$ cat src/rtl/dispatch_queue.sv
// dispatch_queue: circular FIFO between rename and the issue queues, WIDTH slots in and out per cycle.
module dispatch_queue #(
  parameter int DEPTH = 8,
  parameter int WIDTH = 2,
  parameter int ENTRY_W = 96,
  parameter int NTYPE = 4,
  localparam int TYPE_W = $clog2(NTYPE)
) (
  input  logic                       clk,
  input  logic                       resetn,
  input  logic                       flush,
  input  logic [WIDTH-1:0]           in_valid,
  input  logic [WIDTH*ENTRY_W-1:0]   in_entry,
  input  logic [WIDTH*TYPE_W-1:0]    in_type,
  output logic                       in_ready,
  output logic [WIDTH-1:0]           out_valid,
  output logic [WIDTH*ENTRY_W-1:0]   out_entry,
  output logic [WIDTH*TYPE_W-1:0]    out_type,
  input  logic [NTYPE-1:0]           iq_full
);
  localparam int PW = $clog2(DEPTH);
  localparam int CW = PW + 1;
  logic [ENTRY_W-1:0] mem_entry [DEPTH];
  logic [TYPE_W-1:0]  mem_type [DEPTH];
  logic [PW-1:0]      head, tail;
  logic [CW-1:0]      count, n_in, n_out, n_req;
  logic               go;
  assign in_ready = count <= CW'(DEPTH - WIDTH);
  always_comb begin
    n_req = '0;
    for (int k = 0; k < WIDTH; k++) n_req = n_req + CW'(in_valid[k]);
    n_in = in_ready ? n_req : '0;
  end
  // Slots drain strictly in order: the first blocked slot holds back every younger one.
  always_comb begin
    go = 1'b1;
    n_out = '0;
    out_valid = '0;
    out_entry = '0;
    out_type = '0;
    for (int k = 0; k < WIDTH; k++) begin
      out_entry[k*ENTRY_W +: ENTRY_W] = mem_entry[head + PW'(k)];
      out_type[k*TYPE_W +: TYPE_W] = mem_type[head + PW'(k)];
      go = go && (CW'(k) < count) && !iq_full[mem_type[head + PW'(k)]];
      out_valid[k] = go;
      n_out = n_out + CW'(go);
    end
  end
  always_ff @(posedge clk) begin
    if (!resetn || flush) begin
      head <= '0;
      tail <= '0;
      count <= '0;
    end else begin
      head <= head + PW'(n_out);
      tail <= tail + PW'(n_in);
      count <= count + n_in - n_out;
    end
  end
  always_ff @(posedge clk) begin
    for (int k = 0; k < WIDTH; k++)
      if (in_ready && in_valid[k]) begin
        mem_entry[tail + PW'(k)] <= in_entry[k*ENTRY_W +: ENTRY_W];
        mem_type[tail + PW'(k)] <= in_type[k*TYPE_W +: TYPE_W];
      end
  end
endmodule
$ cat config.mk
export PLATFORM = ihp-sg13g2
export DESIGN_NAME = dispatch_queue
export DESIGN_NICKNAME = d
export VERILOG_FILES = /design/src/rtl/dispatch_queue.sv
export SDC_FILE = /design/constraint.sdc
export NUM_CORES = 2
export LEC_CHECK = 0
export ABC_AREA = 1
export BUFFER_PORTS_ARGS = -buffer_cell sg13g2_buf_2
export CORE_MARGIN = 18
export CORE_UTILIZATION = 48
export CTS_BUF_LIST = sg13g2_buf_8 sg13g2_buf_16
export CTS_CLUSTER_SIZE = 5
export DETAILED_ROUTE_END_ITERATION = 12
export PLACE_DENSITY = 0.73
export SLEW_MARGIN = 20
export SYNTH_ARGS = -nofsm -noshare
export SYNTH_HDL_FRONTEND = slang
export SYNTH_SLANG_ARGS = --single-unit
$ cat constraint.sdc
create_clock -name clk -period 1.95 [get_ports clk]
set_clock_uncertainty 0.2 [all_clocks]
set_input_delay 0.39 -clock clk [delete_from_list [all_inputs] [get_ports clk]]
set_output_delay 0.39 -clock clk [all_outputs]
set_load 0.02 [all_outputs]
Word-level counts from Yosys, hierarchy flattened. Memory sizes are Yosys's and may differ from the RTL's. A register that Yosys moved wholly into a read port is not among the register bits. Index checks and enable logic that the tools add are counted.

Add/sub/neg operators: 8. $mul: 0. Div/mod/pow operators: 0. Magnitude comparators: 5. Equality and inequality tests: 0. Shift operators: 0. Multiplexer cells: 11. Bitwise gates (word level): 0. Reductions and logical operators: 9.

Operators by type and width (number): $lt 1x4->1 const A (2); $add 3x1->3 const B (2); $add 3x2->3 (2); $lt 2x3->1 const B (2); $mux 1 (6); $mux 3 (2); $logic_and 1x1->1 (5); $add 1x1->2 (2); $add 4x2->4 (1); $bmux 1 s2 (2); $le 4x3->1 const B (1); $sub 4x2->4 (1); $logic_not 1->1 (3); $mux 2 (1); $logic_or 1x1->1 (1).

Register bits after elaboration: 10. Bits in latches: 0. Memory bits (writable): 784. Bits in read-only memories: 0. Bits of input ports: 205. Output and inout bits: 199. Logic and storage cells: 38. Memories kept: 2.

Memories: mem_entry (depth 8, bits a word 96, read ports 2, clocked after Yosys merged registers in 1, write ports 2, line 23) `logic [ENTRY_W-1:0] mem_entry [DEPTH];`; mem_type (depth 8, bits a word 2, read ports 2, clocked after Yosys merged registers in 1, write ports 2, line 24) `logic [TYPE_W-1:0] mem_type [DEPTH];`.

Depth between registers and ports, before layout.
Word-level depth: 9. Depth in mapped cells: 24. Gate-level depth less buffers: 22.

Least setup slack after synthesis. OpenSTA, ideal clock, no wires.

Path type: register -> register. From: register head[1]. To: register count[3]. Library setup time: 0.120 ns. Arrival: 1.636 ns. Data required time: 1.630 ns. Setup slack: -0.006 ns. Cell stages (with the launch flop): 23. Buffers on the path: 3. Period minus slack after synthesis: 1.956 ns. Cell sequence: dfrbpq_1 -> buf_16 -> nand2_2 -> buf_8 -> inv_4 -> buf_8 -> nand2_1 -> nand3_1 -> nor2_1 -> nand2b_2 -> inv_1 -> nand3_1 -> a21oi_2 -> nand2_2 -> nor2_2 -> inv_1 -> nand2_1 -> nand2_2 -> inv_2 -> a21oi_2 -> nor2b_2 -> nor2b_2 -> nor2b_1.

Word-level cells in the longest chain between the ends: 8.

Ends and longest elaborated chain: start, declared (line 25) `logic [PW-1:0] head, tail;`; start signal, assigned (line 55) `head <= head + PW'(n_out);`; $add 3x1->3 (line 44) `go = go && (CW'(k) < count) && !iq_full[mem_type[head + PW'(k)]];`; $mem_v2 8x2; $bmux 1 s2 (line 44); $mux 1 (implied by the code) (line 44); $logic_not 1->1 (line 44); $logic_and 1x1->1 (line 44); $add 1x1->2 (line 46) `n_out = n_out + CW'(go);`; $sub 4x2->4 (line 57) `count <= count + n_in - n_out;`; end signal, assigned (line 57); end, declared (line 26) `logic [CW-1:0] count, n_in, n_out, n_req;`.

No other way between the ends. The select of a mux whose other input is x is not followed. A chain may end at the register's enable or synchronous reset.

==> run summary <==
Final Hold Viols: 0
Vias: 58,552
Routed Antenna Nets: 0
Port Buffer Count: 403
WL/cell: 35.9 um
CP arrival: 1.88 ns
CP peak stage delay: 0.20 ns
relative slew slack: 0.873
Tap Count: 0
Area growth, synth to finish: 45.7%
status: complete, but fails checks
switching fraction of total power: 0.254
H-Tree Depth: 5
pwr/cell area: 532 mW/mm2
drt via density: 6.90
initial antenna violation count: 1
later-pin clock latency in the skew report: 0.42 ns
Initial Utilization: 0.484
initial DRC count: 6,335
Final nets: 8,689
Die ar.: 0.213 mm2
DP Cell Count: 8,041
R2R setup slack: -0.36 ns
Setup violations, final: 575
combinational power share: 0.238
Clk pwr share: 0.327
Post-Syn Area: 0.0871 mm2
Hold Startpoint: in_entry[92]
max-fanout violation count: 1
clk sinks: 794
root cell of the clock tree: buf_16
critical path, cell by cell: buf_8 > inv_4 > nor2_2 > buf_2 > buf_1 > a22oi_1 > nand3_1 > nand2b_2 > inv_2 > nand3_1 > buf_1 > a21oi_2 > buf_8 > buf_8
Final HPWL DP: 218,000 um
yosys warns: 1
Max Cap Viol: 0
min cycle time layout: 2.47 ns
crit share post-route: 1.26
total design power: 67.5 mW
Worst Setup Start Kind: flop
row cnt: 112
Most common cell on crit path: buf_8
Slowest-stage cell, CP: dfrbpq_2
final slew viol count: 0
Leak Pwr: 4690 nW
crit path kind: flop to output port
RSZ-0062 raised after global routing: yes
Final Non-Filler Cells: 8,484
Worst Setup SP: head[1]
sequential fraction of the synthesis area: 0.447
first-pass GRT wire length: 427,000 um
GRT Resource Usage Total: 0.171
DRT Wirelength: 304,000 um
Final WS setup: -0.516 ns
fmax: 406 MHz
Top Ports: 404
largest net degree at the start of global routing: 17
Setup crit end kind: output port
R2R Path Start: head[1]
cell-internal power: 50.4 mW
Worst-Margin Slew: 0.319 ns
clock tree from TritonCTS: done
Die Span Y: 462 um
crit path max fanout: 8
Distinct cells, synth: 34
Core Footprint: 0.180 mm2
Mapped Cells: 6,385
TritonCTS Buffers: 208
vias in the first global route: 53,759
Antenna Cells: 0
syn_area_per_cell: 13.6 um2
Commonest cells post-synth: o21ai_1, inv_1, dfrbpq_1, buf_1, nor2_1
post-synth top area share: 0.447
Top FF cell, synth: dfrbpq_1
Max IR drop VDD: 21.4 mV
switching power: 17.1 mW
Worst-path clk slew: 0.02 ns
die width: 462 um
Req. time, crit path: 1.36 ns
drt first pass iters: 5
ranking of synthesized cells by area: dfrbpq_1, o21ai_1, inv_1
GPL Wtd Cong: 0.552
failing checks: fanout limit, setup timing
DRC: 0
residual overflow from global routing: 0
Reg power frac: 0.435
#FFs+latches synth: 794
most common cell in the netlist: o21ai_1
CTS max path bufs: 4
share of layout cells above drive strength 1: 0.208
Synth area leader: dfrbpq_1
Hold Crit Class: input pin to flop
-- critical path, delay by kind of cell (launching register included) --
family          cells  cell delay [ns]
compound gates      2             0.18
buf+inv             8             0.66
flops               1             0.20
simple gates        4             0.41
-- metal layers --
metal | wire [um] | track usage | up-vias | share of wire
Metal1 | - | - | 26221 | -
Metal2 | 133000 | 0.404 | 27224 | 0.44
Metal3 | 133000 | 0.277 | 4943 | 0.44
Metal4 | 36500 | 0.0163 | 164 | 0.12
Metal5 | 2000 | 0.00203 | - | 0.0066
-- cells by family (layout without fill, tap and decap cells) --
logic type,count (synthesis),count (layout),share of synthesized area
other,1,794,0.0000833
XOR/XNOR,4,4,0.000667
AND/OR/NAND/NOR,948,948,0.0907
buffers and inverters,1579,2885,0.122
flip-flops,794,794,0.447
AO/OA/AOI/OAI,3059,3059,0.340
-- area by class of cell --
cell class | count | area [um2]
Clock inverter | 1 | 5.44
Timing Repair Buffer | 1786 | 28800
Inverter | 889 | 4950
Sequential cell | 794 | 38900
Fill cell | 7727 | 53200
Multi-Input combinational cell | 4011 | 39000
Clock buffer | 209 | 9480
Tie cell | 794 | 5760
-- timing repair --
action	CTS	global route
resized for setup	591	368
endpoints found under the hold margin	467	0
hold buffers	106	0
pin swaps	167	194
endpoints found under the setup margin	468	927
setup buffers	80	74
-- per-stage QoR --
stage               hold WS, ns  worst slack [ns]  instance area [um2]   util  TNS, ns
global placement         0.0979            -0.180               106000  0.587   -11.02
CTS                    0.000796            -0.443               123000  0.682   -92.20
global route             0.0184            -0.638               127000  0.705  -201.10
detailed placement        0.102            -0.283               106000  0.587   -24.52
floorplan                0.0797            0.0377                92900      -        0
finish                   0.0864            -0.516               127000  0.705   -93.32
-- flip-flops by register name, indices dropped and copies added, names as in the netlist --
signal,count
mem_entry,768
mem_type,16
count,4
head,3
tail,3
-- final timing paths --
kind | to | cells past startpoint
worst max-delay path | out_valid[0] | 14
worst min-delay path | mem_entry[4][92] | 3
worst max register to register | count[1] | 20
worst min register to register | mem_entry[7][46] | 2
-- cell usage in the layout, fill, tap and decap left out, types with 11 or more instances in the layout --
cell	n
tiehi	794
dlygate4sd3_1	106
a22oi_1	397
a21o_1	20
nor2_2	42
nor4_2	66
buf_1	384
inv_2	17
and3_1	70
nand2_2	26
a221oi_1	194
a21oi_2	84
nand2_1	213
buf_8	385
buf_4	192
nand3_1	112
o21ai_1	2232
nor3_1	11
a21oi_1	126
buf_2	556
buf_16	372
dfrbpq_1	791
inv_1	867
nor2_1	373
-- power groups by stage --
stage | combinational (mW) | clock, mW | sequential [mW]
after floorplan | 7.34 | 0 | 28.4
after detailed placement | 12.2 | 0 | 29.3
final | 16.1 | 22.1 | 29.3
after global placement | 11.9 | 0 | 29.1
after CTS | 14.5 | 21.9 | 29.2
after global routing | 17.1 | 22.6 | 29.6
(Power assumes the default switching activity.)
